The PDK used here is ASAP7 with modified .lib files: the timing, capacitance and power values were changed, while the .lef, .gds and wire RC files are unchanged. All results below are for the modified .lib, and differ from what the original PDK gives.

## config.mk

```make
export PLATFORM = asap7
export DESIGN_NAME = player_move
export DESIGN_NICKNAME = d
export VERILOG_FILES = /design/src/rtl/game_pkg.sv /design/src/rtl/sat_add.sv /design/src/rtl/player_move.sv
export SDC_FILE = /design/constraint.sdc
export NUM_CORES = 1
export LEC_CHECK = 0
export BUFFER_PORTS_ARGS = -buffer_cell BUFx2_ASAP7_75t_R
export CAP_MARGIN = 20
export CORE_MARGIN = 1.5
export CORE_UTILIZATION = 40
export CORNER = WC
export CTS_CLUSTER_DIAMETER = 5
export DETAILED_ROUTE_END_ITERATION = 16
export SETUP_SLACK_MARGIN = 20.0
export SYNTH_ARGS = -nofsm -noshare
export SYNTH_HDL_FRONTEND = slang
export SYNTH_HIERARCHICAL = 1
export SYNTH_MINIMUM_KEEP_SIZE = 0
export SYNTH_SLANG_ARGS = --single-unit
export WC_NLDM_LIB_FILES = /design/modified/asap7sc7p5t_AO_RVT_SS_nldm_211120.lib /design/modified/asap7sc7p5t_INVBUF_RVT_SS_nldm_220122.lib /design/modified/asap7sc7p5t_OA_RVT_SS_nldm_211120.lib /design/modified/asap7sc7p5t_SIMPLE_RVT_SS_nldm_211120.lib /design/modified/asap7sc7p5t_SEQ_RVT_SS_nldm_220123.lib
```

## constraint.sdc

```tcl
# times in ps, capacitances in fF
create_clock -name clk -period 2570 [get_ports clk]
set_clock_uncertainty 15 [all_clocks]
set_input_delay 514 -clock clk [delete_from_list [all_inputs] [get_ports clk]]
set_output_delay 514 -clock clk [all_outputs]
set_load 1 [all_outputs]
```

## src/rtl/game_pkg.sv

```systemverilog
// Shared player-state encoding and collision-vector bit positions.
// Types and constants only: no latency, no backpressure.
package game_pkg;

  typedef enum logic [2:0] {
    ST_IDLE = 3'd0,
    ST_WALK = 3'd1,
    ST_JUMP = 3'd2,
    ST_FALL = 3'd3,
    ST_DEAD = 3'd4
  } pstate_t;

  localparam int COL_GROUND = 0;
  localparam int COL_CEIL   = 1;
  localparam int COL_WALL_L = 2;
  localparam int COL_WALL_R = 3;

endpackage

```

## src/rtl/sat_add.sv

```systemverilog
// Signed a+b clamped to [lo, hi], result truncated to OW bits.
// Combinational, zero latency; no backpressure.
module sat_add #(
  parameter int W  = 16,
  parameter int OW = 16
) (
  input  logic signed [W-1:0]  a,
  input  logic signed [W-1:0]  b,
  input  logic signed [W-1:0]  lo,
  input  logic signed [W-1:0]  hi,
  output logic        [OW-1:0] sum
);

  logic signed [W:0] raw;

  // One guard bit so the raw sum never wraps before the clamp.
  always_comb begin
    raw = $signed({a[W-1], a}) + $signed({b[W-1], b});
    if (raw < $signed({lo[W-1], lo})) begin
      sum = lo[OW-1:0];
    end else if (raw > $signed({hi[W-1], hi})) begin
      sum = hi[OW-1:0];
    end else begin
      sum = raw[OW-1:0];
    end
  end

endmodule

```

## src/rtl/player_move.sv

```systemverilog
// Per-frame player physics: walk, jump, gravity, collisions, death/respawn.
// Updates 1 cycle after an accepted frame_tick (upd_done pulses then); no backpressure.
module player_move
  import game_pkg::*;
#(
  parameter int X_W       = 10,
  parameter int Y_W       = 9,
  parameter int V_W       = 6,
  parameter int WALK_STEP = 1,
  parameter int JUMP_V    = 14,
  parameter int GRAVITY   = 1,
  parameter int MAX_FALL  = 14,
  parameter int X_MIN     = 0,
  parameter int X_MAX     = 623,
  parameter int Y_MAX     = 463,
  parameter int SPAWN_X   = 16,
  parameter int SPAWN_Y   = 400
) (
  input  logic           clk,
  input  logic           rst_n,
  input  logic           frame_tick,
  input  logic           move_left,
  input  logic           move_right,
  input  logic           jump,
  input  logic           respawn,
  input  logic [3:0]     collision,
  input  logic           hazard,
  output logic [X_W-1:0] x_pos,
  output logic [Y_W-1:0] y_pos,
  output logic [2:0]     state,
  output logic           facing,
  output logic           dead,
  output logic           upd_done
);

  localparam int AW = (X_W + 2 > V_W + Y_W + 1) ? X_W + 2 : V_W + Y_W + 1;
  typedef logic signed [AW-1:0] sw_t;

  logic [X_W-1:0]        x_q, x_nx, x_sum;
  logic [Y_W-1:0]        y_q, y_nx, y_sum;
  logic signed [V_W-1:0] vy, vy_nx;
  pstate_t               state_q, state_nx;
  logic                  facing_q, facing_nx;
  logic                  dead_q, dead_nx;
  logic                  upd_q, tick_q, jump_q, jump_lat;

  logic accept, jump_evt, ground, ceil, grounded, floor_hit, ceil_hit;
  sw_t  x_ext, y_ext, vy_ext, step, vy_grav, vy_c, vy_fin;

  assign accept   = frame_tick & ~tick_q;
  assign jump_evt = jump_lat | (jump & ~jump_q);
  assign ground   = collision[COL_GROUND];
  assign ceil     = collision[COL_CEIL];

  assign x_ext  = {{(AW-X_W){1'b0}}, x_q};
  assign y_ext  = {{(AW-Y_W){1'b0}}, y_q};
  assign vy_ext = {{(AW-V_W){vy[V_W-1]}}, vy};

  // Walls cancel motion toward them; facing still follows a single key.
  always_comb begin
    step = '0;
    if (move_left && !move_right && !collision[COL_WALL_L]) begin
      step = -sw_t'(WALK_STEP);
    end else if (move_right && !move_left && !collision[COL_WALL_R]) begin
      step = sw_t'(WALK_STEP);
    end
  end

  sat_add #(.W(AW), .OW(X_W)) u_x (
    .a   (x_ext),
    .b   (step),
    .lo  (sw_t'(X_MIN)),
    .hi  (sw_t'(X_MAX)),
    .sum (x_sum)
  );

  sat_add #(.W(AW), .OW(AW)) u_vy (
    .a   (vy_ext),
    .b   (sw_t'(GRAVITY)),
    .lo  (sw_t'(-(2 ** (V_W - 1)))),
    .hi  (sw_t'(MAX_FALL)),
    .sum (vy_grav)
  );

  always_comb begin
    if (jump_evt && ground) begin
      vy_c = -sw_t'(JUMP_V);
    end else if (ground && !vy[V_W-1]) begin
      vy_c = '0;
    end else begin
      vy_c = vy_grav;
    end
    if (ceil && vy_c < 0) begin
      vy_c = '0;
    end
  end

  sat_add #(.W(AW), .OW(Y_W)) u_y (
    .a   (y_ext),
    .b   (vy_c),
    .lo  ('0),
    .hi  (sw_t'(Y_MAX)),
    .sum (y_sum)
  );

  // Clamping at the floor lands the player; clamping at the top is a ceiling.
  always_comb begin
    floor_hit = (y_sum == Y_W'(Y_MAX)) && !vy_c[AW-1];
    ceil_hit  = (y_sum == '0) && vy_c[AW-1];
    vy_fin    = (floor_hit || ceil_hit) ? '0 : vy_c;
    grounded  = (ground && !vy_c[AW-1]) || floor_hit;
  end

  always_comb begin
    x_nx      = x_q;
    y_nx      = y_q;
    vy_nx     = vy;
    state_nx  = state_q;
    facing_nx = facing_q;
    dead_nx   = dead_q;
    if (accept) begin
      if (state_q == ST_DEAD) begin
        if (respawn) begin
          x_nx     = X_W'(SPAWN_X);
          y_nx     = Y_W'(SPAWN_Y);
          vy_nx    = '0;
          state_nx = ST_IDLE;
          dead_nx  = 1'b0;
        end
      end else if (hazard) begin
        state_nx = ST_DEAD;
        dead_nx  = 1'b1;
      end else begin
        x_nx  = x_sum;
        y_nx  = y_sum;
        vy_nx = vy_fin[V_W-1:0];
        if (move_left ^ move_right) begin
          facing_nx = move_left;
        end
        if (vy_fin < 0) begin
          state_nx = ST_JUMP;
        end else if (vy_fin > 0 || !grounded) begin
          state_nx = ST_FALL;
        end else if (step != '0) begin
          state_nx = ST_WALK;
        end else begin
          state_nx = ST_IDLE;
        end
      end
    end
  end

  always_ff @(posedge clk) begin
    if (!rst_n) begin
      x_q      <= X_W'(SPAWN_X);
      y_q      <= Y_W'(SPAWN_Y);
      vy       <= '0;
      state_q  <= ST_IDLE;
      facing_q <= 1'b0;
      dead_q   <= 1'b0;
      upd_q    <= 1'b0;
      tick_q   <= 1'b0;
      jump_q   <= 1'b0;
      jump_lat <= 1'b0;
    end else begin
      x_q      <= x_nx;
      y_q      <= y_nx;
      vy       <= vy_nx;
      state_q  <= state_nx;
      facing_q <= facing_nx;
      dead_q   <= dead_nx;
      upd_q    <= accept;
      tick_q   <= frame_tick;
      jump_q   <= jump;
      // A press between ticks is held until the next tick consumes it.
      if (accept) begin
        jump_lat <= 1'b0;
      end else if (jump && !jump_q) begin
        jump_lat <= 1'b1;
      end
    end
  end

  assign x_pos    = x_q;
  assign y_pos    = y_q;
  assign state    = state_q;
  assign facing   = facing_q;
  assign dead     = dead_q;
  assign upd_done = upd_q;

endmodule
```

## asap7_excerpts/config.mk

```make
# From asap7/config.mk (excerpt)
# A value set with ?= is a default, which the design's own settings replace.
export DONT_USE_CELLS          = *x1p*_ASAP7* *xp*_ASAP7*
export DONT_USE_CELLS          += SDF* ICG*
export PLACE_DENSITY ?= 0.60
export MIN_ROUTING_LAYER       ?= M2
export MIN_CLK_ROUTING_LAYER   ?= M4
export MAX_ROUTING_LAYER       ?= M7
```

## asap7_excerpts/tech.lef

```lef
# From asap7/lef/asap7_tech_1x_201209.lef (excerpt)
LAYER M2
  TYPE ROUTING ;
  DIRECTION HORIZONTAL ;
  WIDTH 0.018 ;
  PITCH 0.045 0.036 ;
END M2
LAYER M3
  TYPE ROUTING ;
  DIRECTION VERTICAL ;
  PITCH 0.036 ;
  WIDTH 0.018 ;
END M3
LAYER M4
  TYPE ROUTING ;
  DIRECTION HORIZONTAL ;
  PITCH 0.048 ;
  WIDTH 0.024 ;
END M4
LAYER M5
  TYPE ROUTING ;
  DIRECTION VERTICAL ;
  PITCH 0.048 ;
  WIDTH 0.024 ;
END M5
LAYER M6
  TYPE ROUTING ;
  DIRECTION HORIZONTAL ;
  PITCH 0.064 ;
  WIDTH 0.032 ;
END M6
LAYER M7
  TYPE ROUTING ;
  DIRECTION VERTICAL ;
  PITCH 0.064 ;
  WIDTH 0.032 ;
  TYPE ROUTING ;
  DIRECTION VERTICAL ;
END M7
# From asap7/lef/asap7sc7p5t_28_R_1x_220121a.lef (excerpt)
SITE asap7sc7p5t
  CLASS CORE ;
  SIZE 0.054 BY 0.270 ;
END asap7sc7p5t
```

## asap7_excerpts/setRC.tcl

```tcl
# From asap7/setRC.tcl (excerpt)
# kohm/um and fF/um, for estimates until the routed wires are extracted.
set_layer_rc -layer M2 -resistance 4.62311E-02 -capacitance 1.84542E-01
set_layer_rc -layer M3 -resistance 3.63251E-02 -capacitance 1.53955E-01
set_layer_rc -layer M4 -resistance 2.03083E-02 -capacitance 1.89434E-01
set_layer_rc -layer M5 -resistance 1.93005E-02 -capacitance 1.71593E-01
set_layer_rc -layer M6 -resistance 1.18619E-02 -capacitance 1.76146E-01
set_layer_rc -layer M7 -resistance 1.25311E-02 -capacitance 1.47030E-01
set_wire_rc -signal -resistance 3.23151E-02 -capacitance 1.73323E-01
set_wire_rc -clock -resistance 5.13971E-02 -capacitance 1.44549E-01
```

## asap7_excerpts/modified/cells.lib

```liberty
/* modified .lib (not the original values) */
/* An excerpt, not the whole library; the values are the modified ones that the flow read. Cells:
   for some kinds of gate, the type with the most instances after synthesis (run 1). Some cells of
   the worst setup path after synthesis (run 1) are included. Some of that path's arcs have their
   delay table, with only the index points near the path's slews and loads. Where several tables fit
   an arc's edges, the slowest sets its delay; tables that set no delay on this path are left out.
   The other tables are samples, cut to their first index points. Units and nominal conditions, the
   same in each file, are given once. Other cells, attributes and tables are omitted. */
/* /design/modified/asap7sc7p5t_AO_RVT_SS_nldm_211120.lib (modified) */
library (asap7sc7p5t_AO_RVT_SS_nldm_211120) {
  delay_model : table_lookup;
  capacitive_load_unit (1,ff);
  leakage_power_unit : "1pW";
  time_unit : "1ps";
  voltage_unit : "1V";
  input_threshold_pct_fall : 50;
  input_threshold_pct_rise : 50;
  nom_voltage : 0.63;
  output_threshold_pct_fall : 50;
  output_threshold_pct_rise : 50;
  slew_lower_threshold_pct_fall : 10;
  slew_lower_threshold_pct_rise : 10;
  slew_upper_threshold_pct_fall : 90;
  slew_upper_threshold_pct_rise : 90;
  lu_table_template (delay_template_7x7_x1) {
    variable_1 : input_net_transition;
    variable_2 : total_output_net_capacitance;
  }
  cell (AO21x1_ASAP7_75t_R) {
    area : 0.08748;
    leakage_power () {
      value : 1802.99;
    }
    pin (Y) {
      direction : output;
      function : "(A1 * A2) + (B)";
      max_capacitance : 46.08;
    }
    pin (A1) {
      direction : input;
      capacitance : 0.509361;
    }
    pin (A2) {
      direction : input;
      capacitance : 0.522969;
    }
    pin (B) {
      direction : input;
      capacitance : 0.52385;
    }
  }
  cell (AO31x2_ASAP7_75t_R) {
    area : 0.23328;
    pin (Y) {
      direction : output;
      function : "(A1 * A2 * A3) + (B)";
      max_capacitance : 92.16;
      timing () {
        related_pin : "B";
        timing_sense : positive_unate;
        timing_type : combinational;
        when : "(A1 * A2 * !A3)";
        cell_rise (delay_template_7x7_x1) {
          index_1 ("20, 40, 80");
          index_2 ("2.88, 5.76");
          values ( \
            "59.1357, 73.2371", \
            "69.0872, 83.1746", \
            "86.1636, 100.569" \
          );
        }
      }
    }
    pin (A1) {
      direction : input;
      capacitance : 1.0146;
    }
    pin (A2) {
      direction : input;
      capacitance : 0.942689;
    }
    pin (A3) {
      direction : input;
      capacitance : 0.933453;
    }
    pin (B) {
      direction : input;
      capacitance : 0.850628;
    }
  }
}
/* /design/modified/asap7sc7p5t_INVBUF_RVT_SS_nldm_220122.lib (modified) */
library (asap7sc7p5t_INVBUF_RVT_SS_nldm_211120) {
  lu_table_template (delay_template_7x7_x1) {
    variable_1 : input_net_transition;
    variable_2 : total_output_net_capacitance;
  }
  cell (BUFx2_ASAP7_75t_R) {
    area : 0.0729;
    leakage_power () {
      value : 2696.84;
    }
    pin (Y) {
      direction : output;
      function : "A";
      max_capacitance : 92.16;
      timing () {
        related_pin : "A";
        timing_sense : positive_unate;
        timing_type : combinational;
        cell_fall (delay_template_7x7_x1) {
          index_1 ("20, 40, 80");
          index_2 ("1.44, 2.88, 5.76");
          values ( \
            "36.5838, 41.7438, 50.513", \
            "44.388, 49.5565, 58.2909", \
            "56.7056, 62.2166, 71.2871" \
          );
        }
      }
    }
    pin (A) {
      direction : input;
      capacitance : 0.460915;
    }
  }
  cell (INVx1_ASAP7_75t_R) {
    area : 0.04374;
    leakage_power () {
      value : 700.086;
    }
    pin (Y) {
      direction : output;
      function : "!A";
      max_capacitance : 46.08;
    }
    pin (A) {
      direction : input;
      capacitance : 0.491951;
    }
  }
  cell (INVx2_ASAP7_75t_R) {
    area : 0.05832;
    pin (Y) {
      direction : output;
      function : "!A";
      max_capacitance : 92.16;
      timing () {
        related_pin : "A";
        timing_sense : negative_unate;
        timing_type : combinational;
        cell_rise (delay_template_7x7_x1) {
          index_1 ("40, 80, 160");
          index_2 ("11.52, 23.04, 46.08");
          values ( \
            "74.122, 124.302, 224.337", \
            "95.1131, 145.018, 244.742", \
            "129.618, 186.884, 286.285" \
          );
        }
      }
    }
    pin (A) {
      direction : input;
      capacitance : 0.942956;
    }
  }
}
/* /design/modified/asap7sc7p5t_OA_RVT_SS_nldm_211120.lib (modified) */
library (asap7sc7p5t_OA_RVT_SS_nldm_211120) {
  lu_table_template (delay_template_7x7_x1) {
    variable_1 : input_net_transition;
    variable_2 : total_output_net_capacitance;
  }
  cell (OA211x2_ASAP7_75t_R) {
    area : 0.11664;
    leakage_power () {
      value : 3569.1;
    }
    pin (Y) {
      direction : output;
      function : "(A1 * B * C) + (A2 * B * C)";
      max_capacitance : 92.16;
      timing () {
        related_pin : "B";
        timing_sense : positive_unate;
        timing_type : combinational;
        when : "(A1 * A2 * C)";
        cell_fall (delay_template_7x7_x1) {
          index_1 ("10, 20, 40");
          index_2 ("1.44, 2.88, 5.76");
          values ( \
            "69.5922, 77.5606, 90.0818", \
            "73.6915, 81.6566, 94.1583", \
            "82.6828, 90.6424, 103.205" \
          );
        }
      }
    }
    pin (A1) {
      direction : input;
      capacitance : 0.325813;
    }
    pin (A2) {
      direction : input;
      capacitance : 0.34661;
    }
    pin (B) {
      direction : input;
      capacitance : 0.262758;
    }
    pin (C) {
      direction : input;
      capacitance : 0.270112;
    }
  }
}
/* /design/modified/asap7sc7p5t_SIMPLE_RVT_SS_nldm_211120.lib (modified) */
library (asap7sc7p5t_SIMPLE_RVT_SS_nldm_211120) {
  lu_table_template (delay_template_7x7_x1) {
    variable_1 : input_net_transition;
    variable_2 : total_output_net_capacitance;
  }
  power_lut_template (power_template_7x7_x1) {
    variable_1 : input_transition_time;
    variable_2 : total_output_net_capacitance;
  }
  cell (AND2x2_ASAP7_75t_R) {
    area : 0.08748;
    leakage_power () {
      value : 1784.18;
    }
    pin (Y) {
      direction : output;
      function : "(A * B)";
      max_capacitance : 92.16;
      internal_power () {
        related_pin : "B";
        rise_power (power_template_7x7_x1) {
          index_1 ("5, 10, 20");
          index_2 ("1.44, 2.88");
          values ( \
            "0.159675, 0.166633", \
            "0.157722, 0.164219", \
            "0.153639, 0.159656" \
          );
        }
      }
    }
    pin (A) {
      direction : input;
      capacitance : 0.335622;
    }
    pin (B) {
      direction : input;
      capacitance : 0.367791;
    }
  }
  cell (AND5x1_ASAP7_75t_R) {
    area : 0.11664;
    pin (Y) {
      direction : output;
      function : "(A * B * C * D * E)";
      max_capacitance : 368.64;
      timing () {
        related_pin : "E";
        timing_sense : positive_unate;
        timing_type : combinational;
        cell_rise (delay_template_7x7_x1) {
          index_1 ("10, 20, 40, 80");
          index_2 ("5.76, 11.52");
          values ( \
            "120.764, 169.861", \
            "123.319, 172.439", \
            "127.548, 176.68", \
            "134.648, 183.795" \
          );
        }
      }
    }
    pin (A) {
      direction : input;
      capacitance : 0.360768;
    }
    pin (B) {
      direction : input;
      capacitance : 0.324815;
    }
    pin (C) {
      direction : input;
      capacitance : 0.323821;
    }
    pin (D) {
      direction : input;
      capacitance : 0.323605;
    }
    pin (E) {
      direction : input;
      capacitance : 0.352121;
    }
  }
  cell (MAJx2_ASAP7_75t_R) {
    area : 0.13122;
    leakage_power () {
      value : 3686.19;
    }
    pin (Y) {
      direction : output;
      function : "(A * B) + (A * C) + (B * C)";
      max_capacitance : 92.16;
      timing () {
        related_pin : "C";
        timing_sense : positive_unate;
        timing_type : combinational;
        when : "(A * !B)";
        cell_rise (delay_template_7x7_x1) {
          index_1 ("10, 20, 40, 80");
          index_2 ("1.44, 2.88, 5.76");
          values ( \
            "35.5085, 41.558, 52.0494", \
            "38.5146, 44.5628, 55.0493", \
            "43.9938, 50.0083, 60.468", \
            "52.8641, 59.0544, 69.6867" \
          );
        }
      }
    }
    pin (A) {
      direction : input;
      capacitance : 0.528086;
    }
    pin (B) {
      direction : input;
      capacitance : 0.993918;
    }
    pin (C) {
      direction : input;
      capacitance : 0.83849;
    }
  }
  cell (NAND2x1_ASAP7_75t_R) {
    area : 0.08748;
    leakage_power () {
      value : 1193.28;
    }
    pin (Y) {
      direction : output;
      function : "(!A) + (!B)";
      max_capacitance : 46.08;
      timing () {
        related_pin : "B";
        timing_sense : negative_unate;
        timing_type : combinational;
        cell_rise (delay_template_7x7_x1) {
          index_1 ("80, 160");
          index_2 ("0.72, 1.44, 2.88");
          values ( \
            "32.004, 40.8847, 54.7305", \
            "42.9228, 55.1987, 74.3946" \
          );
        }
      }
    }
    pin (A) {
      direction : input;
      capacitance : 0.924899;
    }
    pin (B) {
      direction : input;
      capacitance : 0.924444;
    }
  }
  cell (NOR2x1_ASAP7_75t_R) {
    area : 0.08748;
    leakage_power () {
      value : 973.822;
    }
    pin (Y) {
      direction : output;
      function : "(!A * !B)";
      max_capacitance : 46.08;
    }
    pin (A) {
      direction : input;
      capacitance : 1.03423;
    }
    pin (B) {
      direction : input;
      capacitance : 1.05122;
    }
  }
  cell (NOR3x1_ASAP7_75t_R) {
    area : 0.16038;
    pin (Y) {
      direction : output;
      function : "(!A * !B * !C)";
      max_capacitance : 46.08;
      timing () {
        related_pin : "C";
        timing_sense : negative_unate;
        timing_type : combinational;
        cell_rise (delay_template_7x7_x1) {
          index_1 ("10, 20, 40, 80");
          index_2 ("0.72, 1.44");
          values ( \
            "24.1137, 29.9791", \
            "27.3504, 33.2475", \
            "31.8456, 38.2856", \
            "36.884, 44.3968" \
          );
        }
      }
    }
    pin (A) {
      direction : input;
      capacitance : 1.36032;
    }
    pin (B) {
      direction : input;
      capacitance : 1.31863;
    }
    pin (C) {
      direction : input;
      capacitance : 1.26899;
    }
  }
  cell (OR2x2_ASAP7_75t_R) {
    area : 0.08748;
    leakage_power () {
      value : 2324.83;
    }
    pin (Y) {
      direction : output;
      function : "(A) + (B)";
      max_capacitance : 92.16;
    }
    pin (A) {
      direction : input;
      capacitance : 0.345315;
    }
    pin (B) {
      direction : input;
      capacitance : 0.355379;
    }
  }
  cell (OR4x1_ASAP7_75t_R) {
    area : 0.10206;
    pin (Y) {
      direction : output;
      function : "(A) + (B) + (C) + (D)";
      max_capacitance : 46.08;
      timing () {
        related_pin : "C";
        timing_sense : positive_unate;
        timing_type : combinational;
        cell_fall (delay_template_7x7_x1) {
          index_1 ("10, 20, 40");
          index_2 ("0.72, 1.44");
          values ( \
            "60.2416, 66.9347", \
            "62.2226, 68.9081", \
            "65.8873, 72.5674" \
          );
        }
      }
    }
    pin (A) {
      direction : input;
      capacitance : 0.404411;
    }
    pin (B) {
      direction : input;
      capacitance : 0.372212;
    }
    pin (C) {
      direction : input;
      capacitance : 0.369273;
    }
    pin (D) {
      direction : input;
      capacitance : 0.383211;
    }
  }
  cell (TIEHIx1_ASAP7_75t_R) {
    area : 0.04374;
    leakage_power () {
      value : 1.25266;
    }
    pin (H) {
      direction : output;
      function : "1";
    }
  }
  cell (XNOR2x2_ASAP7_75t_R) {
    area : 0.16038;
    leakage_power () {
      value : 4887.14;
    }
    pin (Y) {
      direction : output;
      function : "(A * B) + (!A * !B)";
      max_capacitance : 92.16;
      internal_power () {
        related_pin : "B";
        when : "!A";
        rise_power (power_template_7x7_x1) {
          index_1 ("5, 10, 20");
          index_2 ("1.44, 2.88, 5.76");
          values ( \
            "0.436473, 0.442701, 0.448729", \
            "0.432479, 0.438575, 0.444627", \
            "0.428539, 0.434671, 0.440752" \
          );
        }
      }
    }
    pin (A) {
      direction : input;
      capacitance : 0.667621;
    }
    pin (B) {
      direction : input;
      capacitance : 0.635505;
    }
  }
  cell (XOR2x2_ASAP7_75t_R) {
    area : 0.16038;
    pin (Y) {
      direction : output;
      function : "(A * !B) + (!A * B)";
      max_capacitance : 92.16;
      timing () {
        related_pin : "A";
        timing_sense : positive_unate;
        timing_type : combinational;
        when : "!B";
        cell_rise (delay_template_7x7_x1) {
          index_1 ("160, 320");
          index_2 ("2.88, 5.76");
          values ( \
            "61.6836, 71.5177", \
            "77.2004, 87.5579" \
          );
        }
      }
    }
    pin (A) {
      direction : input;
      capacitance : 0.626969;
    }
    pin (B) {
      direction : input;
      capacitance : 0.666855;
    }
  }
}
/* /design/modified/asap7sc7p5t_SEQ_RVT_SS_nldm_220123.lib (modified) */
library (asap7sc7p5t_SEQ_RVT_SS_nldm_220123) {
  lu_table_template (delay_template_7x7) {
    variable_1 : input_net_transition;
    variable_2 : total_output_net_capacitance;
  }
  power_lut_template (passive_power_template_7x1) {
    variable_1 : input_transition_time;
  }
  cell (DFFHQNx1_ASAP7_75t_R) {
    area : 0.2916;
    leakage_power () {
      value : 3463.06;
    }
    pin (QN) {
      direction : output;
      function : "IQN";
      max_capacitance : 46.08;
      timing () {
        related_pin : "CLK";
        timing_sense : non_unate;
        timing_type : rising_edge;
        cell_fall (delay_template_7x7) {
          index_1 ("5, 10");
          index_2 ("0.72, 1.44, 2.88, 5.76");
          values ( \
            "60.6701, 67.9813, 79.4899, 96.2447", \
            "62.2655, 69.5729, 81.093, 97.8525" \
          );
        }
      }
    }
    pin (CLK) {
      direction : input;
      capacitance : 0.482369;
      internal_power () {
        when : "(!D * !QN)";
        fall_power (passive_power_template_7x1) {
          index_1 ("5, 10");
          values ( \
            "0.681466, 0.67829" \
          );
        }
      }
    }
    pin (D) {
      direction : input;
      capacitance : 0.566704;
    }
    ff (IQN,IQNN) {
      clocked_on : "CLK";
      next_state : "!D";
    }
  }
}
```

(results with the modified .lib)
Use of the excerpt's cells after synthesis (run 1)
{"cell": "INVx1", "n": 116, "total_area_um2": 5.074}
{"cell": "AND2x2", "n": 114, "total_area_um2": 9.973}
{"cell": "AO21x1", "n": 86, "total_area_um2": 7.523}
{"cell": "XNOR2x2", "n": 67, "total_area_um2": 10.745}
{"cell": "NAND2x1", "n": 63, "total_area_um2": 5.511}
{"cell": "XOR2x2", "n": 49, "total_area_um2": 7.859}
{"cell": "MAJx2", "n": 47, "total_area_um2": 6.167}
{"cell": "OA211x2", "n": 44, "total_area_um2": 5.132}
{"cell": "OR2x2", "n": 36, "total_area_um2": 3.149}
{"cell": "BUFx2", "n": 35, "total_area_um2": 2.552}
{"cell": "DFFHQNx1", "n": 34, "total_area_um2": 9.914}
{"cell": "NOR2x1", "n": 30, "total_area_um2": 2.624}
{"cell": "OR4x1", "n": 23, "total_area_um2": 2.347}
{"cell": "AND5x1", "n": 16, "total_area_um2": 1.866}
{"cell": "INVx2", "n": 14, "total_area_um2": 0.816}
{"cell": "AO31x2", "n": 12, "total_area_um2": 2.799}
{"cell": "NOR3x1", "n": 8, "total_area_um2": 1.283}
{"cell": "TIEHIx1", "n": 1, "total_area_um2": 0.044}
{"cell": "types not in the excerpt (47)", "n": 481, "total_area_um2": 63.992}
{"cell": "all cells", "n": 1276, "total_area_um2": 149.372}

Cell delays on the worst setup path before layout (run 1)
No wires, ideal clock.
{"block": "synth_launch", "path_type": "register -> register", "launch_clk_at_ps": 0.0}
{"cell": "DFFHQNx1", "pins": "CLK->QN", "edge_in_out": "rise->fall", "input_slew_ps": 0.0, "output_load_fF": 2.23, "arc_delay_ps": 72.7, "out_arrival_ps": 72.7}
{"cell": "INVx2", "pins": "A->Y", "edge_in_out": "fall->rise", "input_slew_ps": 42.5, "output_load_fF": 26.62, "arc_delay_ps": 141.1, "out_arrival_ps": 213.9}
{"cell": "XOR2x2", "pins": "A->Y", "edge_in_out": "rise->rise", "input_slew_ps": 259.9, "output_load_fF": 5.12, "arc_delay_ps": 79.3, "out_arrival_ps": 293.1}
{"cell": "AO211x2", "pins": "A1->Y", "edge_in_out": "rise->rise", "input_slew_ps": 45.7, "output_load_fF": 0.89, "arc_delay_ps": 66.9, "out_arrival_ps": 360.0}
{"cell": "AO21x1", "pins": "A2->Y", "edge_in_out": "rise->rise", "input_slew_ps": 23.6, "output_load_fF": 2.76, "arc_delay_ps": 59.8, "out_arrival_ps": 419.8}
{"cell": "AO31x2", "pins": "A1->Y", "edge_in_out": "rise->rise", "input_slew_ps": 61.1, "output_load_fF": 1.56, "arc_delay_ps": 61.1, "out_arrival_ps": 480.9}
{"cell": "AO21x1", "pins": "A2->Y", "edge_in_out": "rise->rise", "input_slew_ps": 27.4, "output_load_fF": 0.84, "arc_delay_ps": 43.4, "out_arrival_ps": 524.3}
{"cell": "MAJx2", "pins": "C->Y", "edge_in_out": "rise->rise", "input_slew_ps": 26.1, "output_load_fF": 0.84, "arc_delay_ps": 37.7, "out_arrival_ps": 562.0}
{"cell": "MAJx2", "pins": "C->Y", "edge_in_out": "rise->rise", "input_slew_ps": 25.7, "output_load_fF": 1.32, "arc_delay_ps": 39.6, "out_arrival_ps": 601.6}
{"cell": "FAx1", "pins": "CI->SN", "edge_in_out": "rise->rise", "input_slew_ps": 28.7, "output_load_fF": 2.47, "arc_delay_ps": 109.5, "out_arrival_ps": 711.1}
{"cell": "INVx1", "pins": "A->Y", "edge_in_out": "rise->fall", "input_slew_ps": 141.1, "output_load_fF": 3.18, "arc_delay_ps": 79.8, "out_arrival_ps": 791.0}
{"cell": "NAND2x1", "pins": "B->Y", "edge_in_out": "fall->rise", "input_slew_ps": 87.7, "output_load_fF": 0.41, "arc_delay_ps": 29.1, "out_arrival_ps": 820.1}
{"cell": "[22 not listed]"}
{"cell": "OR4x1", "pins": "C->Y", "edge_in_out": "fall->fall", "input_slew_ps": 33.9, "output_load_fF": 1.27, "arc_delay_ps": 69.9, "out_arrival_ps": 2113.2}
{"cell": "NOR3x1", "pins": "C->Y", "edge_in_out": "fall->rise", "input_slew_ps": 29.9, "output_load_fF": 1.05, "arc_delay_ps": 32.4, "out_arrival_ps": 2145.6}
{"cell": "AO21x1", "pins": "A2->Y", "edge_in_out": "rise->rise", "input_slew_ps": 38.1, "output_load_fF": 0.85, "arc_delay_ps": 47.6, "out_arrival_ps": 2193.1}
{"cell": "AO31x2", "pins": "B->Y", "edge_in_out": "rise->rise", "input_slew_ps": 26.7, "output_load_fF": 5.38, "arc_delay_ps": 74.7, "out_arrival_ps": 2267.8}
{"cell": "AND5x1", "pins": "E->Y", "edge_in_out": "rise->rise", "input_slew_ps": 62.8, "output_load_fF": 0.44, "arc_delay_ps": 86.2, "out_arrival_ps": 2354.0}
{"cell": "AO221x1", "pins": "C->Y", "edge_in_out": "rise->rise", "input_slew_ps": 28.6, "output_load_fF": 1.26, "arc_delay_ps": 50.8, "out_arrival_ps": 2404.8}
{"cell": "AND4x1", "pins": "D->Y", "edge_in_out": "rise->rise", "input_slew_ps": 38.9, "output_load_fF": 0.35, "arc_delay_ps": 60.2, "out_arrival_ps": 2465.0}
{"cell": "AND5x1", "pins": "E->Y", "edge_in_out": "rise->rise", "input_slew_ps": 23.6, "output_load_fF": 1.29, "arc_delay_ps": 86.0, "out_arrival_ps": 2550.9}
{"cell": "NAND2x1", "pins": "B->Y", "edge_in_out": "rise->fall", "input_slew_ps": 43.3, "output_load_fF": 0.26, "arc_delay_ps": 15.3, "out_arrival_ps": 2566.2}
{"cell": "OA211x2", "pins": "B->Y", "edge_in_out": "fall->fall", "input_slew_ps": 16.4, "output_load_fF": 2.54, "arc_delay_ps": 78.3, "out_arrival_ps": 2644.5}
{"cell": "AO32x1", "pins": "A3->Y", "edge_in_out": "fall->fall", "input_slew_ps": 38.6, "output_load_fF": 0.46, "arc_delay_ps": 69.2, "out_arrival_ps": 2713.7}
{"cell": "BUFx2", "pins": "A->Y", "edge_in_out": "fall->fall", "input_slew_ps": 28.1, "output_load_fF": 0.56, "arc_delay_ps": 36.6, "out_arrival_ps": 2750.3}
{"block": "synth_path_end", "arrival_time_ps": 2750.3, "required_ps": 2547.2, "path_slack_ps": -203.1}

(results with the modified .lib)
==> results of run 1 <==
## Yosys cell counts, types with 3 or more instances
| cell | number | share of area [%] |
|---|---|---|
| AND4x1 | 19 | 1.3 |
| AOI21x1 | 21 | 1.6 |
| AO221x1 | 27 | 2.6 |
| OR5x1 | 10 | 0.78 |
| AO211x2 | 26 | 4.1 |
| OA22x2 | 11 | 1.1 |
| OR3x1 | 34 | 2.0 |
| BUFx2 | 35 | 1.7 |
| MAJx2 | 47 | 4.1 |
| OAI21x1 | 23 | 1.8 |
| AND3x1 | 54 | 3.2 |
| INVx2 | 14 | 0.55 |
| XNOR2x2 | 67 | 7.2 |
| NAND3x1 | 8 | 0.86 |
| INVx1 | 116 | 3.4 |
| NOR2x1 | 30 | 1.8 |
| BUFx6f | 6 | 0.59 |
| BUFx3 | 19 | 1.1 |
| OR2x4 | 7 | 0.55 |
| AND2x2 | 114 | 6.7 |
| NAND2x1 | 63 | 3.7 |
| AOI221x1 | 18 | 2.5 |
| OA31x2 | 16 | 2.3 |
| AND4x2 | 20 | 1.6 |
| NOR3x1 | 8 | 0.86 |
| XOR2x2 | 49 | 5.3 |
| DFFHQNx1 | 34 | 6.6 |
| OAI22x1 | 12 | 1.2 |
| AO21x1 | 86 | 5.0 |
| AO31x2 | 12 | 1.9 |
| AO22x1 | 21 | 1.8 |
| AND5x1 | 16 | 1.2 |
| OR2x2 | 36 | 2.1 |
| OA211x2 | 44 | 3.4 |
| AO32x1 | 31 | 2.4 |
| FAx1 | 6 | 0.82 |
| AOI22x1 | 10 | 0.98 |
| NOR2x2 | 3 | 0.29 |
| OA21x2 | 33 | 2.3 |
| AOI211x1 | 13 | 1.5 |
| OR4x1 | 23 | 1.6 |
## state kept, by name, summed over array words and instances, names as in the netlist, 3 cells and up
| register | flops |
|---|---|
| x_pos | 10 |
| state | 3 |
| vy | 6 |
| y_pos | 9 |
## repair_timing
| item | in CTS | in global routing |
|---|---|---|
| setup endpoints to repair | 7 | 8 |
| cloned | 1 | 1 |
| endpoints found under the hold margin | 0 | 0 |
| setup buffers | 3 | 20 |
| pin swaps | 1 | 16 |
| resized for setup | 1 | 14 |
## where the power goes
part / total (mW) / internal, mW / switching (mW)
combinational: 0.107 / 0.0584 / 0.0462
sequential: 0.0213 / 0.0207 / 0.000471
clock: 0.00912 / 0.00457 / 0.00454
## layer usage
| metal | share of wire (%) | wire length (um) | vias up |
|---|---|---|---|
| M7 | 0 | 0 | - |
| M6 | 0 | 0 | 0 |
| M5 | 1.1 | 35 | 0 |
| M4 | 4.1 | 134 | 31 |
| M3 | 51 | 1660 | 341 |
| M2 | 43 | 1410 | 6571 |
| M1 | - | - | 5194 |
## layout make-up
| cell class | instances | area [um2] |
|---|---|---|
| clock buffers | 5 | 0.510 |
| repair buffers | 74 | 6.30 |
| tie cells | 419 | 18.3 |
| inverters | 132 | 6.25 |
| multi-input cells | 1046 | 129 |
| clock inverters | 3 | 0.233 |
| flip-flops and latches | 34 | 9.91 |
| well taps | 142 | 4.14 |
| fillers | 2115 | 195 |
## per-stage QoR
step,std cells,hold WS [ps],util [%]
after CTS,1834,61.8,46.5
after global routing,1855,65.1,47.1
after floorplan,1693,57.3,-
final,1855,62.0,47.1
after detailed placement,1822,60.6,46.1
after global placement,1822,60.6,46.1
## worst max-delay path, delay by kind of cell, from the launching register on
family | cells | cell delay, ps
adders and majority gates | 6 | 332
AOI/OAI and AO/OA | 19 | 1149
and+or+nand+nor | 13 | 669
DFF | 1 | 98
buffers and inverters | 3 | 113
xor gates and xnor gates | 2 | 98
## cells in the final DEF, fill, tap and decap left out, types with 23 or more instances in the layout
cell type    n
TIELOx1    308
INVx1      115
TIEHIx1    111
AND2x2     110
AO21x1      85
XNOR2x2     67
NAND2x1     62
AND3x1      53
XOR2x2      49
MAJx2       47
OA211x2     44
OR2x2       36
BUFx2       36
OR3x1       34
DFFHQNx1    34
BUFx3       34
OA21x2      33
AO32x1      31
NOR2x1      30
AO221x1     27
AO211x2     26
OR4x1       23
OAI21x1     23
## path summary, 6_finish.rpt
check,from,to,slack (ps)
max,vy[5],vy[1],86
max reg2reg,vy[5],vy[1],86
min,y_pos[4],y_pos[4],62
min reg2reg,y_pos[4],y_pos[4],62
## cells by family (layout without fill, tap and decap cells)
logic type | after synthesis | in the layout | synth area share (%)
AOI/OAI and AO/OA | 416 | 417 | 37.8
buffers and inverters | 196 | 214 | 8.07
DFF | 34 | 34 | 6.64
and+or+nand+nor | 457 | 458 | 29.8
adders and majority gates | 53 | 53 | 4.95
other | 2 | 419 | 0.0586
xor gates and xnor gates | 118 | 118 | 12.7
==> impl_metrics.ini, run 1 <==
[timing]
post-route-period-util_pct = 96.6
finalWorstSetupSlack_ps = 86.2
tns_ps = 0
hold_viol = 0
worst_pin_slew_ps = 215
rsz0062_at_grt = false
fmax_mhz = 403
slew_headroom_pct = 32.7
drv_slew = 0
finalWorstPathRequiredPeriod_ps = 2484
setup_violations = 0

[logic_synthesis]
synthesis.area_um2 = 149
async_reset_ff_share_pct = 0
syn_area_per_cell_um2 = 0.117
synth_cells = 1276
synth_flop_cell = DFFHQNx1
ys_types = 65
seq_area_frac_synth_pct = 6.64
ys_warn_count = 35
synth-seq-cells = 34

[worst_setup_path]
path_common_cell = MAJx2
critPathSlowestCell = DFFHQNx1
cp_max_fo = 6
cp-start-kind = register
critPathMaxStageDelay_ps = 98
arrival_ps = 2557
critical_path_required_ps = 2643
critPathKind = register to register
endpoint_kind = register
rr_worst_depth = 43

[floorplan]
die_h_um = 22.3
ios = 37
die_x_um = 22.3
dieArea_um2 = 498
rows = 71
initial_core_util_pct = 40.4
core_area_um2 = 370

[layout]
layout-drive-gt1-share_pct = 36.0
antenna_cells = 0
nNetsFinal = 1730
area_growth_pct = 16.6
design_area_um2 = 174

[placed_design]
pre_cts_slack_ps = -11.8
portBuffers = 36
hpwl_um = 2700
place_congestion = 0.587
dpl_cell_area_um2 = 170

[clock_network]
cts_inserted_buffers = 5
clock-sinks = 34
cts_buffer_depth = 2
cts_tree = built
clkTransAtPathRegs_ps = 39
h-tree-depth = 2
clk_latency_ps = 89
cts.root.buffer_cell = BUFx4
ctsHoldBuffers = 0

[detailed_routing]
first_iter_violations = 228
dr_total_vias = 12100
wl_per_cell_um = 1.75
ant_nets = 0
drc = 0
via_per_inst = 6.54
drt_wl_total_um = 3240
dr.pass1.iters = 4

[global_route]
grt_max_degree = 42
m4_usage_pct = 0.591
grt_usage_pct = 7.50
top_usage_layer = M2
grt_pass1_vias = 10600
m3_usage_pct = 16.2
gr-total-overflow = 0
grt_pass1_wl_um = 5070
m2_usage_pct = 18.2

[min_path]
hp-class = register to register
holdPathStages = 1

[pwr]
design_power_total_uw = 137
cellPowerDensity_nw_per_um2 = 786
irDropWorstVdd_mv = 0.226
power.leakage_nw = 2100

[run]
maxCapViolCount = 0

[run_status]
outcome = completed
No activity file was read; power rests on OpenSTA's default activity.
==> run 2: changes to the inputs <==
==> constraint.sdc (replaced) <==
# times in ps, capacitances in fF
create_clock -name clk -period 2570 [get_ports clk]
set_clock_uncertainty 15 [all_clocks]
set_input_delay 0 -clock clk [delete_from_list [all_inputs] [get_ports clk]]
set_output_delay 0 -clock clk [all_outputs]
set_load 1 [all_outputs]
(results with the modified .lib)
==> impl_metrics.ini, run 2 (synthesized netlist as in run 1, its figures left out) <==
[min_path]
hp-class = input port to register
worstHoldStart = respawn

[floorplan]
core_area_um2 = 370
dieArea_um2 = 498
initial_core_util_pct = 40.4
die_h_um = 22.3
die_x_um = 22.3
ios = 37
rows = 71

[clock_network]
clk_latency_ps = 91
h-tree-depth = 2
cts_inserted_buffers = 5
cts.root.buffer_cell = BUFx4
clock-sinks = 34
cts_buffer_depth = 2
cts_tree = built
clkTransAtPathRegs_ps = 41

[worst_setup_path]
path_buf_inv = 5
critPathLaunch = vy[0]
path_common_cell = MAJx2
crit_family = compound AO/OA/AOI/OAI gates
critPathMaxStageDelay_ps = 90
critPathKind = register to register
rr_startpoint = vy[0]
cp_max_fo = 9
critPathSlowestCell = AO222x2
arrival_ps = 2563
critical_path_required_ps = 2647
endpoint_kind = register
cp-start-kind = register

[timing]
slew_headroom_pct = 34.2
tns_ps = 0
hold_viol = 0
drv_slew = 0
fmax_mhz = 402
finalWorstPathRequiredPeriod_ps = 2486
setup_violations = 0
finalWorstSetupSlack_ps = 83.7
rsz0062_at_grt = false
whs_ps = 8.21
worst_pin_slew_ps = 211
post-route-period-util_pct = 96.7

[detailed_routing]
first_iter_violations = 311
dr_total_vias = 12200
dr.pass1.iters = 4
via_per_inst = 6.55
ant_nets = 0
wl_per_cell_um = 1.75
drt_wl_total_um = 3260
drc = 0

[pwr]
cellPowerDensity_nw_per_um2 = 790
power.leakage_nw = 2110
irDropWorstVdd_mv = 0.263

[placed_design]
pre_cts_slack_ps = -5.60
place_congestion = 0.592
portBuffers = 36
hpwl_um = 2710
placed_cells = 1822

[layout]
area_growth_pct = 16.8
nNetsFinal = 1737
layout-drive-gt1-share_pct = 36.2
antenna_cells = 0
fin_cells = 1862
final_common_cell = TIELOx1
largest_reg_flops = 10
layout_common_cells = TIELOx1, INVx1, TIEHIx1

[global_route]
grt_usage_pct = 7.62
grt_max_degree = 35
grt_pass1_vias = 10700
gr-total-overflow = 0
grt_pass1_wl_um = 5160

[run_status]
outcome = completed

[run]
maxCapViolCount = 0
-- run 2: cell types whose count changed in the layout (fill, tap and decap cells not counted) --
cell | before | now
BUFx2 | 36 | 45
BUFx3 | 34 | 32
AND2x2 | 110 | 109
AND5x1 | 13 | 14
AND5x2 | 4 | 3
BUFx12f | 1 | 0
BUFx4f | 0 | 1
BUFx6f | 3 | 4
INVx2 | 14 | 13
INVx3 | 2 | 3
-- run 2: routing by layer --
metal	vias up	wire, um	track usage (%)
M4	31	127	0.415
M5	0	34	0.891
M2	6586	1420	18.6
M1	5206	-	-
M6	0	0	0
M7	-	0	0
M3	379	1680	16.5
-- run 2: worst paths after layout --
path                    to  slack (ps)  depth (start not counted)
setup / recovery     vy[5]          84                         44
setup reg to reg     vy[5]          84                         44
hold reg to reg   y_pos[4]          63                          1
hold / removal        dead           8                          4
-- run 2: final cells by class --
type | count | area, um2
clock buffers | 5 | 0.510
well taps | 142 | 4.14
fillers | 2063 | 195
tie cells | 419 | 18.3
multi-input cells | 1045 | 128
clock inverters | 3 | 0.233
repair buffers | 82 | 6.78
flip-flops and latches | 34 | 9.91
inverters | 132 | 6.27
-- run 2: report_power, final --
group	internal (mW)	total (mW)	switching (mW)
Clock	0.00457	0.00933	0.00474
Combinational	0.0590	0.107	0.0462
Sequential	0.0207	0.0213	0.000466
-- run 2: worst reg2reg max path: cells and delay by family, from the launching register on --
kind | cells | stage delay (ps)
fa+ha+maj | 6 | 318
simple gates | 12 | 603
flops | 1 | 74
compound gates | 20 | 1243
buf+inv | 5 | 188
xor+xnor | 1 | 46
-- run 2: metrics by stage --
stage | utilization (%) | total power [mW] | cell area (um2)
2_1_floorplan | - | 0.117 | 168
3_3_place_gp | 46.1 | 0.123 | 170
3_5_place_dp | 46.1 | 0.124 | 170
4_1_cts | 46.6 | 0.133 | 172
5_1_grt | 47.2 | 0.144 | 174
6_report | 47.2 | 0.138 | 174
-- run 2: repair_timing --
item / CTS / global route
pin swaps: 1 / 15
setup endpoints to repair: 7 / 8
endpoints found under the hold margin: 13 / 1
gates resized for setup: 2 / 13
cloned: 1 / 0
setup buffers: 2 / 20
hold buffers: 8 / 1
==> run 3: changes to the inputs <==
ABC_AREA = 1   (was default)
(results with the modified .lib)
==> impl_metrics.ini, run 3 <==
[worst_setup_path]
cp-start-kind = register
path_common_cell = OAI21x1
crit_family = compound AO/OA/AOI/OAI gates
path_buf_inv = 8
cp_max_fo = 19
critical_path_required_ps = 2644
critPathSlowestCell = FAx1
critPathMaxStageDelay_ps = 140
critPathKind = register to register
arrival_ps = 2499
endpoint_kind = register

[floorplan]
die_h_um = 22.3
initial_core_util_pct = 40.9
dieArea_um2 = 496
ios = 37
die_x_um = 22.3
core_area_um2 = 363
rows = 70

[layout]
area_growth_pct = 13.7
nNetsFinal = 1790
antenna_cells = 0
layout_common_cells = NAND2x1, INVx1, TIELOx1
fillerInstances = 2075
multiInputGateArea_um2 = 121
layout-drive-gt1-share_pct = 22.0
largest_reg_flops = 10
final_common_cell = NAND2x1
seq_area_um2 = 9.91

[global_route]
gr-total-overflow = 0
grt_max_degree = 44
grt_usage_pct = 6.66
grt_pass1_vias = 9771
grt_pass1_wl_um = 4510

[timing]
tns_ps = 0
post-route-period-util_pct = 94.4
hold_viol = 0
setup_violations = 0
fmax_mhz = 412
worst_pin_slew_ps = 238
drv_slew = 0
rsz0062_at_grt = false
whs_ps = 10.3
finalWorstPathRequiredPeriod_ps = 2425
slew_headroom_pct = 25.6

[logic_synthesis]
synth_fa_ha_area_share_pct = 3.65
synth_cells = 1422
synth_compound_gate_area_share_pct = 24.9
ys_top_cells_by_area = NAND2x1, OAI21x1, XOR2x2
yosysMostFrequentCell = NAND2x1
async_reset_ff_share_pct = 0
synth_flop_cell = DFFHQNx1
ys_warn_count = 35
yosys.area_share.simple_pct = 36.4
ys_types = 42
synth_comb_area_leader = simple AND/OR/NAND/NOR gates
synth_top_area_share_pct = 16.5
synthTopCellsByCount = NAND2x1, INVx1, OAI21x1
synth_top_area_cell = NAND2x1
synthesis.area_um2 = 149
seq_area_frac_synth_pct = 6.67
syn_area_per_cell_um2 = 0.105
synth-seq-cells = 34
synth-xor-area-share_pct = 16.8

[clock_network]
cts_tree = built
h-tree-depth = 2
clock-sinks = 34
clkTransAtPathRegs_ps = 43
cts_inserted_buffers = 5
clk_latency_ps = 90
cts_buffer_depth = 2
cts.root.buffer_cell = BUFx4

[placed_design]
portBuffers = 36
hpwl_um = 2400
place_congestion = 0.556

[detailed_routing]
dr.pass1.iters = 3
dr_total_vias = 10600
drc = 0
first_iter_violations = 79
via_per_inst = 5.54
drt_wl_total_um = 2700
wl_per_cell_um = 1.41
ant_nets = 0

[pwr]
power.leakage_nw = 2050
design_power_total_uw = 156
cellPowerDensity_nw_per_um2 = 924
irDropWorstVdd_mv = 0.371

[min_path]
hp-class = input port to register

[run_status]
outcome = completed

[run]
maxCapViolCount = 0
[run 3: changes by cell type in the layout (fill, tap and decap cells not counted), moves of 29 or more]
cell     before  now
XNOR2x2      67   35
AOI21x1      21   56
NAND2x1      62  281
OA211x2      44    0
INVx1       115  255
NAND3x1       8   42
OAI21x1      23  195
AND2x2      109   11
AND3x1       53    7
XOR2x2       49  116
TIELOx1     308  242
NOR2x1       30   97
TIEHIx1     111   82
AO21x1       85   17
[run 3: final timing paths]
| path | cells past startpoint | from | end | slack [ps] |
|---|---|---|---|---|
| setup / recovery | 54 | vy[5] | vy[4] | 145 |
| setup reg to reg | 54 | vy[5] | vy[4] | 145 |
| hold reg to reg | 1 | vy[0] | vy[0] | 57 |
| hold / removal | 5 | move_right | facing | 10 |
[run 3: worst reg2reg max path, delay by kind of cell (launching register included)]
kind / cells / stage delay (ps)
buffers and inverters: 8 / 356
DFF: 1 / 106
adders and majority gates: 2 / 251
AOI/OAI and AO/OA: 20 / 762
and+or+nand+nor: 21 / 749
xor gates and xnor gates: 3 / 184
[run 3: cell families (layout without fill, tap and decap cells)]
| logic type | count (synthesis) | count (layout) |
|---|---|---|
| simple gates | 544 | 544 |
| xor+xnor | 155 | 155 |
| other cells | 2 | 324 |
| compound gates | 319 | 319 |
| buf+inv | 330 | 359 |
| fa+ha+maj | 38 | 38 |
| flops | 34 | 34 |
[run 3: layer usage]
metal	up-vias	wire [um]	GRT usage, %
M1	4788	-	-
M7	-	0	0
M3	190	1330	13.8
M2	5600	1260	16.9
M5	0	13	0.343
M6	0	0	0
M4	17	96	0.755
[run 3: stage by stage]
step | utilization, % | instance area (um2) | setup slack [ps] | instances
floorplan | - | 163 | 101 | 1744
global placement | 45.7 | 166 | 114 | 1882
detailed placement | 45.7 | 166 | 70.3 | 1882
CTS | 46.2 | 168 | 62.1 | 1904
global route | 46.5 | 169 | 22.6 | 1913
finish | 46.5 | 169 | 145 | 1913
[run 3: where the power goes]
part,leakage [nW],internal [mW],switching (mW)
combinational,1920,0.0586,0.0627
clock,23.4,0.00689,0.00483
sequential,101,0.0207,0.000348
total,2050,0.0863,0.0678
[run 3: cell type report]
| cell class | count | share of cell area (%) |
|---|---|---|
| Multi-Input combinational cell | 1056 | 71.9 |
| Clock inverter | 2 | 0.121 |
| Clock buffer | 6 | 0.457 |
| Tap cell | 140 | 2.42 |
| Inverter | 282 | 7.64 |
| Timing Repair Buffer | 69 | 3.24 |
| Tie cell | 324 | 8.39 |
| Sequential cell | 34 | 5.87 |
[run 3: repair_timing]
action | CTS | global route
setup buffers | 0 | 9
endpoints found under the setup margin | 0 | 8
hold endpoints to repair | 8 | 0
hold buffers | 14 | 0
gates resized for setup | 0 | 1
